### src/rtl/cpu_info_writer.sv
// Purpose: on start, writes a 38-character text line "PC:hhhh A:hh X:hh Y:hh S:hh P:hh OP:hh" into VRAM, colouring changed fields.
// Latency: first character is on the bus the cycle after start; done pulses 39 cycles after start plus any stall cycles.
// Backpressure: v_stall freezes the presented character, address and colour until the write is taken; stalls may last any length.
module cpu_info_writer #(
  parameter logic [9:0] BASE_ADDR   = 10'd960,
  parameter logic [3:0] COLOR_LABEL = 4'h7,
  parameter logic [3:0] COLOR_VALUE = 4'hF,
  parameter logic [3:0] COLOR_DIFF  = 4'h9
) (
  input  logic        clk,
  input  logic        rst,
  input  logic        start,
  input  logic [15:0] pc,
  input  logic [7:0]  a,
  input  logic [7:0]  x,
  input  logic [7:0]  y,
  input  logic [7:0]  sp,
  input  logic [7:0]  p,
  input  logic [7:0]  opcode,
  input  logic        v_stall,
  output logic        busy,
  output logic        done,
  output logic [9:0]  v_ada,
  output logic [7:0]  v_din,
  output logic [3:0]  v_din_t,
  output logic        vram_write
);

  typedef enum logic [1:0] {
    IDLE  = 2'd0,
    WRITE = 2'd1,
    DONE  = 2'd2
  } state_t;

  localparam logic [5:0] LAST_IDX = 6'd37;

  state_t      state;
  logic [5:0]  index;

  // Snapshot captured when the dump starts; the dump only ever reads these.
  logic [15:0] snap_pc;
  logic [7:0]  snap_a, snap_x, snap_y, snap_sp, snap_p, snap_op;

  // Snapshot of the previous completed dump, used to highlight changed fields.
  logic [15:0] prev_pc;
  logic [7:0]  prev_a, prev_x, prev_y, prev_sp, prev_p, prev_op;

  // Character about to be loaded into the output registers.
  logic [5:0]  sel_idx;
  logic [15:0] sel_pc;
  logic [7:0]  sel_a, sel_x, sel_y, sel_sp, sel_p, sel_op;
  logic        d_pc, d_a, d_x, d_y, d_sp, d_p, d_op;
  logic        is_digit;
  logic        fdiff;
  logic [3:0]  nib;
  logic [7:0]  ch_din;
  logic [3:0]  ch_t;
  logic [9:0]  ch_ada;
  logic        accept;

  assign accept = vram_write & ~v_stall;

  function automatic logic [7:0] hex_char(input logic [3:0] n);
    if (n < 4'd10) return 8'h30 + {4'h0, n};
    else           return 8'h37 + {4'h0, n};
  endfunction

  // Pick which character comes next: index 0 of the live inputs when starting, else the following index of the latched snapshot.
  always_comb begin
    if (state == IDLE) begin
      sel_idx = 6'd0;
      sel_pc  = pc;
      sel_a   = a;
      sel_x   = x;
      sel_y   = y;
      sel_sp  = sp;
      sel_p   = p;
      sel_op  = opcode;
    end else begin
      sel_idx = index + 6'd1;
      sel_pc  = snap_pc;
      sel_a   = snap_a;
      sel_x   = snap_x;
      sel_y   = snap_y;
      sel_sp  = snap_sp;
      sel_p   = snap_p;
      sel_op  = snap_op;
    end
    d_pc = (sel_pc != prev_pc);
    d_a  = (sel_a  != prev_a);
    d_x  = (sel_x  != prev_x);
    d_y  = (sel_y  != prev_y);
    d_sp = (sel_sp != prev_sp);
    d_p  = (sel_p  != prev_p);
    d_op = (sel_op != prev_op);
  end

  // Map a character index to its glyph and colour; anything not listed is a space.
  always_comb begin
    ch_din   = 8'h20;
    is_digit = 1'b0;
    nib      = 4'h0;
    fdiff    = 1'b0;
    case (sel_idx)
      6'd0:  ch_din = "P";
      6'd1:  ch_din = "C";
      6'd2:  ch_din = ":";
      6'd3:  begin is_digit = 1'b1; nib = sel_pc[15:12]; fdiff = d_pc; end
      6'd4:  begin is_digit = 1'b1; nib = sel_pc[11:8];  fdiff = d_pc; end
      6'd5:  begin is_digit = 1'b1; nib = sel_pc[7:4];   fdiff = d_pc; end
      6'd6:  begin is_digit = 1'b1; nib = sel_pc[3:0];   fdiff = d_pc; end
      6'd8:  ch_din = "A";
      6'd9:  ch_din = ":";
      6'd10: begin is_digit = 1'b1; nib = sel_a[7:4];  fdiff = d_a; end
      6'd11: begin is_digit = 1'b1; nib = sel_a[3:0];  fdiff = d_a; end
      6'd13: ch_din = "X";
      6'd14: ch_din = ":";
      6'd15: begin is_digit = 1'b1; nib = sel_x[7:4];  fdiff = d_x; end
      6'd16: begin is_digit = 1'b1; nib = sel_x[3:0];  fdiff = d_x; end
      6'd18: ch_din = "Y";
      6'd19: ch_din = ":";
      6'd20: begin is_digit = 1'b1; nib = sel_y[7:4];  fdiff = d_y; end
      6'd21: begin is_digit = 1'b1; nib = sel_y[3:0];  fdiff = d_y; end
      6'd23: ch_din = "S";
      6'd24: ch_din = ":";
      6'd25: begin is_digit = 1'b1; nib = sel_sp[7:4]; fdiff = d_sp; end
      6'd26: begin is_digit = 1'b1; nib = sel_sp[3:0]; fdiff = d_sp; end
      6'd28: ch_din = "P";
      6'd29: ch_din = ":";
      6'd30: begin is_digit = 1'b1; nib = sel_p[7:4];  fdiff = d_p; end
      6'd31: begin is_digit = 1'b1; nib = sel_p[3:0];  fdiff = d_p; end
      6'd33: ch_din = "O";
      6'd34: ch_din = "P";
      6'd35: ch_din = ":";
      6'd36: begin is_digit = 1'b1; nib = sel_op[7:4]; fdiff = d_op; end
      6'd37: begin is_digit = 1'b1; nib = sel_op[3:0]; fdiff = d_op; end
      default: ch_din = 8'h20;
    endcase
    if (is_digit) ch_din = hex_char(nib);
    if (is_digit) ch_t = fdiff ? COLOR_DIFF : COLOR_VALUE;
    else          ch_t = COLOR_LABEL;
    // 10-bit sum wraps naturally past the top of VRAM.
    ch_ada = BASE_ADDR + {4'd0, sel_idx};
  end

  // Control FSM with registered VRAM command, status and snapshot registers.
  always_ff @(posedge clk) begin
    if (rst) begin
      state      <= IDLE;
      index      <= 6'd0;
      busy       <= 1'b0;
      done       <= 1'b0;
      vram_write <= 1'b0;
      v_ada      <= 10'd0;
      v_din      <= 8'd0;
      v_din_t    <= 4'd0;
      snap_pc    <= 16'd0;
      snap_a     <= 8'd0;
      snap_x     <= 8'd0;
      snap_y     <= 8'd0;
      snap_sp    <= 8'd0;
      snap_p     <= 8'd0;
      snap_op    <= 8'd0;
      prev_pc    <= 16'd0;
      prev_a     <= 8'd0;
      prev_x     <= 8'd0;
      prev_y     <= 8'd0;
      prev_sp    <= 8'd0;
      prev_p     <= 8'd0;
      prev_op    <= 8'd0;
    end else begin
      case (state)
        IDLE: begin
          if (start) begin
            snap_pc    <= pc;
            snap_a     <= a;
            snap_x     <= x;
            snap_y     <= y;
            snap_sp    <= sp;
            snap_p     <= p;
            snap_op    <= opcode;
            index      <= 6'd0;
            state      <= WRITE;
            busy       <= 1'b1;
            vram_write <= 1'b1;
            v_ada      <= ch_ada;
            v_din      <= ch_din;
            v_din_t    <= ch_t;
          end
        end
        WRITE: begin
          if (accept) begin
            if (index == LAST_IDX) begin
              state      <= DONE;
              done       <= 1'b1;
              vram_write <= 1'b0;
              v_ada      <= 10'd0;
              v_din      <= 8'd0;
              v_din_t    <= 4'd0;
            end else begin
              index   <= index + 6'd1;
              v_ada   <= ch_ada;
              v_din   <= ch_din;
              v_din_t <= ch_t;
            end
          end
        end
        DONE: begin
          prev_pc <= snap_pc;
          prev_a  <= snap_a;
          prev_x  <= snap_x;
          prev_y  <= snap_y;
          prev_sp <= snap_sp;
          prev_p  <= snap_p;
          prev_op <= snap_op;
          index   <= 6'd0;
          done    <= 1'b0;
          busy    <= 1'b0;
          state   <= IDLE;
        end
        default: begin
          state      <= IDLE;
          busy       <= 1'b0;
          done       <= 1'b0;
          vram_write <= 1'b0;
        end
      endcase
    end
  end

endmodule

### config.mk
export PLATFORM = asap7
export DESIGN_NAME = cpu_info_writer
export DESIGN_NICKNAME = d
export VERILOG_FILES = /design/src/rtl/cpu_info_writer.sv
export SDC_FILE = /design/constraint.sdc
export NUM_CORES = 1
export LEC_CHECK = 0
export BUFFER_PORTS_ARGS = -buffer_cell BUFx4_ASAP7_75t_R
export CAP_MARGIN = 20
export CORE_MARGIN = 3
export CORE_UTILIZATION = 30
export CORNER = TC
export CTS_CLUSTER_DIAMETER = 5
export DETAILED_ROUTE_END_ITERATION = 7
export PLACE_DENSITY = 0.58
export SLEW_MARGIN = 30
export SYNTH_ARGS = -nofsm -noshare
export SYNTH_HDL_FRONTEND = slang
export SYNTH_SLANG_ARGS = --single-unit
### constraint.sdc
# times in ps, capacitances in fF
create_clock -name clk -period 522 [get_ports clk]
set_clock_uncertainty 5 [all_clocks]
set_input_delay 130.5 -clock clk [delete_from_list [all_inputs] [get_ports clk]]
set_output_delay 130.5 -clock clk [all_outputs]
set_load 1 [all_outputs]
* Word-level counts from Yosys, hierarchy flattened
Index checks and enable logic that the tools add are counted.
** Word-level totals
- Bits in registers :: 161
- Latch bits :: 0
- Bits in writable memories :: 0
- Bits in read-only memories :: 0
- Input bits :: 68
- Output and inout bits :: 25
- Memories kept :: 0
** Cells by class
- $add $sub $neg :: 4
- Multipliers :: 0
- Div/mod/pow operators :: 0
- $lt $le $gt $ge :: 1
- Equal/unequal tests :: 45
- Shift-type cells :: 0
- Mux-type cells :: 44
- Bitwise gates (word level) :: 5
- Reduce and logical (&&, ||, !) cells :: 21
** Operators with widths (number)
- $mux 8 :: 10
- $eq 6x5->1 const B :: 13
- $pmux 4 s16 :: 1
- $pmux 7 s8 :: 1
- $ne 8x8->1 :: 6
- $eq 6x4->1 const B :: 7
- $eq 6x6->1 const B :: 6
- $mux 10 :: 3
- $mux 6 :: 4
- $pmux 10 s2 :: 1
- $eq 6x3->1 const B :: 3
- $pmux 6 s3 :: 1
- $mux 16 :: 1
- $mux 4 :: 4
- $ne 16x16->1 :: 1
- $pmux 8 s2 :: 1
- $reduce_or 16->1 :: 1
- $add 6x4->7 const A :: 2
- $eq 6x2->1 const B :: 2
- $reduce_or 2->1 :: 6
- $reduce_and 3->1 :: 3
- $add 7x7->8 const A :: 1
- $ne 2x2->1 const B :: 4
- $pmux 4 s2 :: 1
- 24 further kinds :: 37

* Logic depth before layout (Yosys ltp)
Gate-level depths: netlist of run 1.
- Word-level depth :: 10
- Mapped depth :: 12
- Mapped depth without buffers :: 9

* Worst setup path after synthesis of run 1
Ideal clock, no wire load.
- Path type :: flip-flop to flip-flop
- Start point :: register index[0]
- End point :: register v_din[1]
- Library setup time :: 20.4 ps
- Data arrival time :: 372.0 ps
- Required time :: 496.6 ps
- Setup slack :: 124.6 ps
- Cell stages (with the launch flop) :: 11
- Period minus slack after synthesis :: 397.4 ps
- Cells stage by stage :: DFFHQNx1 > BUFx2 > NAND2x1 > OR4x1 > OA22x2 > OA22x2 > OA211x2 > AND3x1 > OA211x2 > XNOR2x1 > AOI221x1
** On the way
- Word-level cells in the longest chain between the ends :: 10
** RTL lines
- start, declared :: line 38 : logic [5:0] index;
- start signal, assigned :: line 201 : index <= index + 6'd1;
- $add 6x1->6 :: line 80 : sel_idx = index + 6'd1;
- $mux 6 :: line 70 : if (state == IDLE) begin
- $eq 6x6->1 (tied with other cells) :: line 104 : case (sel_idx)
- $pmux 4 s16 :: line 104
- $add 6x4->7 (tied with other cells) :: line 65 : else return 8'h37 + {4'h0, n};
- $mux 7 :: line 64 : if (n < 4'd10) return 8'h30 + {4'h0, n};
- $mux 8 :: line 139 : if (is_digit) ch_din = hex_char(nib);
- $mux 8 :: line 193 : if (index == LAST_IDX) begin
- $mux 8 :: line 192 : if (accept) begin
- $pmux 8 s2 * :: line 172 : case (state)
- end signal, assigned :: line 187 : v_din <= ch_din;
- end signal, assigned :: line 203 : v_din <= ch_din;
- end, declared :: line 24 : output logic [7:0] v_din,
Every way passes the cells marked *; elsewhere a longest branch is shown, timed or not. The select of a mux whose other input is x is not followed.
A chain may end at the register's enable or synchronous reset.

* Final worst setup path of run 1
- Start point :: register state[1]
- End point :: register v_din_t[2]
** On the way
- Word-level cells in the longest chain between the ends :: 10
** RTL lines
- start, declared :: line 37 : state_t state;
- start signal, assigned :: line 149 : state <= IDLE;
- start signal, assigned :: line 183 : state <= WRITE;
- start signal, assigned :: line 194 : state <= DONE;
- $logic_not 2->1 :: line 70, 172
- $mux 6 :: line 70
- $eq 6x3->1 (tied with other cells) :: line 104
- $reduce_or 4->1 (no line) / $reduce_or 2->1 (equally long branches)
- $pmux 1 s7 :: line 104
- $mux 3 :: line 140 : if (is_digit) ch_t = fdiff ? COLOR_DIFF : COLOR_VALUE;
- $mux 4 :: line 140
- $mux 4 :: line 193
- $mux 4 :: line 192
- $pmux 4 s2 :: line 172
- end signal, assigned :: line 188 : v_din_t <= ch_t;
- end signal, assigned :: line 204 : v_din_t <= ch_t;
- end, declared :: line 25 : output logic [3:0] v_din_t,
Several ways; a longest one is shown, not always the timed one. The select of a mux whose other input is x is not followed.

==> results of run 1 <==
[worst max-delay path, cell delays in order, from the launching register on]
cell	delay (ps)
DFFHQNx1	79
NAND2x2	47
BUFx6f	43
OR2x2	46
AND3x1	26
OA21x2	22
AND5x1	40
AND3x1	32
OAI21x1	12
OR4x1	41
AOI21x1	14
[power breakdown]
| part | internal, mW | switching, mW |
|---|---|---|
| Clock | 0.196 | 0.151 |
| Combinational | 0.0905 | 0.0802 |
| Sequential | 0.372 | 0.0159 |
| Total | 0.659 | 0.247 |
[worst paths after layout]
kind | from | to | slack, ps | cells past startpoint
max | state[1] | v_din_t[2] | 61 | 10
min reg2reg | v_din[3] | v_din[3] | 54 | 1
max reg2reg | state[1] | v_din_t[2] | 61 | 10
min | v_din[3] | v_din[3] | 54 | 1
[synthesized netlist by cell type (all sizes together), types with 17 or more instances]
library cell / n / share of area
AO21: 131 / 0.086
BUF: 88 / 0.051
XNOR2: 40 / 0.048
AND3: 20 / 0.013
XOR2: 29 / 0.035
NOR2: 77 / 0.050
OA21: 22 / 0.017
OR3: 25 / 0.016
NAND2: 103 / 0.068
OA211: 143 / 0.12
OR4: 34 / 0.026
AND2: 17 / 0.012
INV: 99 / 0.032
DFFHQN: 155 / 0.34
[logic make-up after synthesis]
| family | Yosys count | share of synthesized area |
|---|---|---|
| flops | 155 | 0.339 |
| xor+xnor | 69 | 0.0832 |
| other cells | 1 | 0.000328 |
| buf+inv | 187 | 0.0835 |
| simple gates | 321 | 0.222 |
| compound gates | 339 | 0.272 |
[layer usage]
layer	share of wire	global-route usage
M5	0.047	0.0219
M4	0.11	0.0258
M6	0	0
M2	0.41	0.135
M7	0	0
M3	0.43	0.101
[cell type report]
class	count	area share
Clock buffer	23	0.0317
Tap cell	154	0.0303
Inverter	99	0.0293
Multi-Input combinational cell	729	0.520
Clock inverter	9	0.00718
Timing Repair Buffer	112	0.0766
Sequential cell	155	0.305
Tie cell	1	0.000295
[per-stage QoR]
stage	area (um2)	hold slack (ps)	worst slack [ps]	power, mW
finish	148	53.7	60.9	0.906
global route	148	56.3	56.3	0.930
CTS	148	55.0	69.6	0.910
detailed placement	143	54.8	77.5	0.571
global placement	143	53.6	78.7	0.571
floorplan	133	51.5	125	0.532
==> results.toml, run 1 <==
[run_status]
status = "finished clean"

[cts]
clk_pin_slew_ps = 17
post_cts_resize_count = 0
htree_levels = 4
cts.sinks = 155
cts_tree = "built"
postCtsSetupBuffers = 0
clk_path_buf_depth = 2
clkLatencyLatePin_ps = 91
cts_inserted_buffers = 17
cts_hold_buf = 0
cts-root-buf = "BUFx4"

[yosys]
synthCells = 1072
yosys_warnings = 1
synth_nets = 1140
syn_area_um2 = 133
ys_ff_latch = 155
synth_ff_type = "DFFHQNx1"
seq_area_frac_synth = 0.339
syn_area_per_cell_um2 = 0.125
async_reset_ff_frac = 0
synthDistinctLibCells = 39

[cells_and_area]
drive_above_1_share = 0.377
fill_cells = 2059
mostFrequentLayoutCell = "DFFHQNx1"
multiInputGateArea_um2 = 77.1
final_util = 0.339
seqCellArea_um2 = 45.2
nNetsFinal = 1183
final_cell_mix = "155 x DFFHQNx1, 143 x OA211x2, 131 x AO21x1"
largestRegisters = "prev_pc: 16 flops, snap_pc: 16 flops"
synthToLayoutAreaGrowth_pct = 11.1
antenna_cells = 0
fin_cells = 1282

[global_route]
grtUsageTotal = 0.0577
first_global_vias = 8744
overflow = 0
grt_max_degree = 80
grt_pass1_wl_mm = 5.27

[detailed_routing]
drc = 0
wl_m4_um = 406
avgRoutedWirePerCell_um = 2.81
wl_m3_mm = 1.55
vias = 10020
drtIter0Drc = 271
viasPerCell = 7.82
drtPass1Iterations = 4
m2Wirelength_mm = 1.48
routed_wl_mm = 3.60
drtAntennaViolNets = 0

[setup_path]
cp-start-kind = "register"
cp_max_fo = 56
arrival_ps = 532
path_class = "register to register"
end_kind = "register"
crit_required_ps = 592

[pwr]
p_per_area_nw_per_um2 = 6110
worst_ir_drop_vdd_mv = 1.87
p_leak_nw = 135

[die]
die_w_um = 27.1
core_um2 = 438
die_area_um2 = 734
rows = 77
ios = 93
die_h_um = 27.1
start_util = 0.305

[placed_design]
placedCellCount = 1250
port_buffers = 91
hpwl_mm = 2.65
gp_congestion = 0.591

[sta]
setup_tns_ps = 0
min_period_over_period = 0.883
finalHoldViolCount = 0
slew_viol_final = 0
slew_headroom = 0.358
fmax_mhz = 2170
finalSetupViolations = 0
worst_pin_slew_ps = 206
timing.final.crit_period_ps = 461
rsz0062_at_grt = "false"

[job]
maxCapViolations = 0

[min_path]
hp-class = "register to register"
No activity file was read; power rests on OpenSTA's default activity.
==> run 2: changes to the inputs <==
GPL_TIMING_DRIVEN = 0   (was default)
clock period = 510 ps   (was 522 ps; I/O delays follow)
==> run 2 against run 1 <==
Combinational power is 12% higher. Sequential power is 2% higher. Critical path depth up 2. Via count rose by 7.6%. Critical endpoint unchanged. Register-to-register slack got worse by 26 ps.
==> results.toml, run 2 (synthesis gave the netlist of run 1 again) <==
[job]
maxCapViolations = 0

[pwr]
p_leak_nw = 140
p_per_area_nw_per_um2 = 6040
power_mw = 0.919
worst_ir_drop_vdd_mv = 2.70

[sta]
slew_viol_final = 0
fin_ws_ps = 35.0
fmax_mhz = 2110
timing.final.crit_period_ps = 475
finalSetupViolations = 0
finalHoldViolCount = 0
min_period_over_period = 0.931
setup_tns_ps = 0
rsz0062_at_grt = "false"
worst_pin_slew_ps = 106
slew_headroom = 0.669

[detailed_routing]
wl_m3_mm = 1.87
viasPerCell = 8.00
wl_m4_um = 481
drtPass1Iterations = 4
vias = 10786
drtIter0Drc = 328
routed_wl_mm = 4.29
drtAntennaViolNets = 0
avgRoutedWirePerCell_um = 3.18
m2Wirelength_mm = 1.75
drc = 0

[placed_design]
placedCellCount = 1316
dpl_cell_area_um2 = 147
hpwl_mm = 3.26
port_buffers = 90
place_ws_ps = 46.8
gp_congestion = 0.646

[die]
die_area_um2 = 734
core_um2 = 438
die_h_um = 27.1
ios = 93
rows = 77
die_w_um = 27.1
start_util = 0.305

[cells_and_area]
stdcell_area_um2 = 152
drive_above_1_share = 0.410
final_cell_mix = "155 x DFFHQNx1, 143 x OA211x2, 131 x AO21x1"
nNetsFinal = 1249
mostFrequentLayoutCell = "DFFHQNx1"
synthToLayoutAreaGrowth_pct = 14.0
antenna_cells = 0
fin_cells = 1348
largestRegisters = "prev_pc: 16 flops, snap_pc: 16 flops"
fill_cells = 2130

[setup_path]
crit_required_ps = 577
path_class = "register to register"
cp_max_fo = 10
cp-start-kind = "register"
r2r_cells = 12
rr_startpoint = "state[1]"
critPathLaunch = "state[1]"
r2r_slack_ps = 35
worstReg2RegEnd = "v_din_t[2]"
path_cells = "BUFx4f -> NAND2x2 -> BUFx3 -> BUFx3 -> BUFx2 -> AO21x1 -> XOR2x2 -> OR4x1 -> OAI21x1 -> OAI21x1 -> OR4x1 -> AOI21x1"
end_kind = "register"
arrival_ps = 542
slowest_stage = "DFFHQNx1"
cpPeakStageDelay_ps = 52
critical_path.endpoint = "v_din_t[2]"

[cts]
post_cts_resize_count = 0
cts_hold_buf = 0
cts_tree = "built"
postCtsSetupBuffers = 0
clkLatencyLatePin_ps = 89
cts-root-buf = "BUFx4"
cts.sinks = 155
clk_pin_slew_ps = 17
htree_levels = 4
cts_inserted_buffers = 17
clk_path_buf_depth = 2

[global_route]
first_global_vias = 9420
overflow = 0
grtUsageTotal = 0.0680
grt_max_degree = 17
grt_pass1_wl_mm = 6.05

[min_path]
hp-class = "register to register"

[run_status]
status = "finished clean"
run 2: cell count changes in the layout (fill, tap and decap cells not counted):
cell          change
BUFx2            +75
BUFx3             -9
BUFx10            -4
BUFx4f            +4
INVx3             +3
BUFx6f            -2
BUFx4             -1
CKINVDCx5p33      -1
INVx1             +1
INVx2             -1
INVx5             +1
run 2: how the worst min path moves through the flow:
stage                  start       end  cells past startpoint
global placement    v_ada[8]  v_ada[8]                      1
detailed placement  v_din[6]  v_din[6]                      1
finish              v_din[6]  v_din[6]                      1
floorplan           v_din[6]  v_din[6]                      1
global route        v_din[6]  v_din[6]                      1
CTS                 v_din[6]  v_din[6]                      1
run 2: where the power goes:
part	internal (mW)	leakage (nW)	total, mW	switching [mW]
logic	0.0982	98.2	0.191	0.0924
registers	0.381	34.5	0.397	0.0160
clock network	0.174	7.20	0.332	0.158
total	0.653	140	0.919	0.266
run 2: metal layers:
layer	global-route usage	vias up
M1	-	3959
M2	0.163	5979
M6	0	0
M3	0.122	745
M5	0.0211	2
M7	0	-
M4	0.0267	101
run 2: through the flow:
stage          hold WS (ps)  utilization
6_report               53.8        0.348
5_1_grt                56.3        0.348
4_1_cts                54.0        0.348
3_5_place_dp           53.1        0.336
3_3_place_gp           53.9        0.336
2_1_floorplan          51.5            -
run 2: critical path, delay by kind of cell (launching register included):
kind	cells	cell delay, ps
buffers and inverters	4	154
and+or+nand+nor	3	122
AOI/OAI and AO/OA	4	78
DFF	1	52
xor gates and xnor gates	1	30
run 2: final cells by class:
cell class | instances | area (um2) | share of cell area
tap | 154 | 4.49 | 0.0295
clock buffer | 20 | 3.99 | 0.0262
multi-input combinational | 729 | 77.1 | 0.506
clock inverter | 12 | 1.06 | 0.00699
sequential | 155 | 45.2 | 0.297
tie | 1 | 0.0437 | 0.000287
inverter | 99 | 4.33 | 0.0285
timing repair buffer | 90 | 9.19 | 0.0604
buffer | 88 | 6.81 | 0.0447
==> run 3: changes to the inputs <==
CORE_UTILIZATION = 60   (was 30)
PLACE_DENSITY = 0.92   (was 0.58)
SKIP_LAST_GASP = 1   (was default)
==> run 3 against run 2 <==
Non-clock buffer count unchanged. Wire length down 11%. Register-to-register slack better by 19 ps. Clock power up 6.9%. Sequential power about the same. First-iteration DRC count up 18%. Core utilization up 35 points. Total power up 2.5%. Hold slack better by 0.24 ps. Global-route usage up 3.2 points. Critical endpoint unchanged. Largest power group unchanged.
==> results.toml, run 3 (synthesis gave the netlist of run 1 again) <==
[run_status]
status = "finished clean"

[pwr]
netSwitchingFraction = 0.271
p_leak_nw = 141
p_switching_mw = 0.255
comb_power_share = 0.202
pwr-share-seq = 0.421
p_per_area_nw_per_um2 = 6230
worst_ir_drop_vdd_mv = 2.38
power.internal_mw = 0.687
power_mw = 0.943
power.clock.fraction = 0.377

[sta]
rsz0062_at_grt = "false"
fin_ws_ps = 53.7
finalHoldViolCount = 0
slew_headroom = 0.696
min_period_over_period = 0.895
fmax_mhz = 2190
finalSetupViolations = 0
timing.final.crit_period_ps = 456
worst_pin_slew_ps = 97.4
setup_tns_ps = 0
slew_viol_final = 0

[setup_path]
cpPeakStageDelay_ps = 53
cp_max_fo = 10
worst-path-buf-inv = 3
end_kind = "register"
cp-start-kind = "register"
crit_required_ps = 575
path_class = "register to register"
arrival_ps = 522
slowest_stage = "DFFHQNx1"
path_cells = "BUFx4f -> NAND2x2 -> BUFx3 -> BUFx2 -> NOR2x1 -> AO21x1 -> XNOR2x2 -> AND4x1 -> AND3x1 -> OAI21x1 -> OR4x1 -> AOI21x1"
cp_top_family = "simple AND/OR/NAND/NOR gates"

[cells_and_area]
largestRegisters = "prev_pc: 16 flops, snap_pc: 16 flops"
final_cell_mix = "155 x DFFHQNx1, 143 x OA211x2, 131 x AO21x1"
multiInputGateArea_um2 = 77.1
nNetsFinal = 1249
seqCellArea_um2 = 45.2
drive_above_1_share = 0.409
final_util = 0.699
fill_cells = 1050
synthToLayoutAreaGrowth_pct = 13.4
mostFrequentLayoutCell = "DFFHQNx1"
antenna_cells = 0

[detailed_routing]
wl_m4_um = 691
top_layer_used = "M6"
wl_m3_mm = 1.77
vias = 11127
drtPass1Iterations = 4
routed_wl_mm = 3.80
viasPerCell = 8.56
drtAntennaViolNets = 0
drtIter0Drc = 388
avgRoutedWirePerCell_um = 2.92
m2Wirelength_mm = 1.14
drc = 0

[die]
ios = 93
rows = 54
start_util = 0.616
die_h_um = 20.9
die_area_um2 = 437
core_um2 = 217
die_w_um = 20.9

[global_route]
grt_pass1_wl_mm = 5.51
grtUsageTotal = 0.100
grt_max_degree = 17
overflow = 0
first_global_vias = 9819

[cts]
post_cts_resize_count = 0
cts.sinks = 155
clkLatencyLatePin_ps = 87
cts_tree = "built"
cts_inserted_buffers = 17
postCtsSetupBuffers = 0
cts-root-buf = "BUFx4"
cts_hold_buf = 0
htree_levels = 4
clk_path_buf_depth = 2
clk_pin_slew_ps = 17

[placed_design]
hpwl_mm = 2.86
place_ws_ps = 64.9
port_buffers = 90
gp_congestion = 0.660

[job]
maxCapViolations = 0

[min_path]
hp-class = "register to register"
## run 3: cell count changes in the layout (fill, tap and decap cells not counted), sizes merged
cell,previous run,this run
INV,111,106
BUF,198,201
## run 3: final timing paths
check	cells after the start	from	slack, ps	to
setup reg to reg	12	state[0]	54	v_din_t[2]
hold / removal	1	v_din[3]	54	v_din[3]
hold reg to reg	1	v_din[3]	54	v_din[3]
setup / recovery	12	state[0]	54	v_din_t[2]
## run 3: stage by stage
stage / std cells / hold WS (ps) / instance area [um2]
after floorplan: 1072 / 51.5 / 133
after global placement: 1270 / 53.4 / 146
final: 1300 / 54.0 / 151
after global routing: 1300 / 56.7 / 151
after CTS: 1300 / 55.0 / 151
after detailed placement: 1270 / 55.0 / 146
## run 3: routing by layer
metal,track usage,vias to the layer above
M1,-,3957
M2,0.213,5775
M3,0.195,1218
M4,0.0449,171
M5,0.0367,6
M6,0,0
M7,0,-
## run 3: cell type report
cell class | count | share of cell area
multi-input combinational | 729 | 0.509
sequential | 155 | 0.299
timing repair buffer | 90 | 0.0607
buffer | 88 | 0.0450
clock buffer | 23 | 0.0324
inverter | 99 | 0.0286
tap | 108 | 0.0208
clock inverter | 7 | 0.00405
tie | 1 | 0.000289
## run 3: power by group through the flow
stage | logic [mW] | registers (mW) | clock network [mW]
finish | 0.190 | 0.397 | 0.355
global route | 0.196 | 0.397 | 0.365
CTS | 0.188 | 0.397 | 0.352
detailed placement | 0.187 | 0.408 | 0
global placement | 0.185 | 0.408 | 0
floorplan | 0.141 | 0.403 | 0
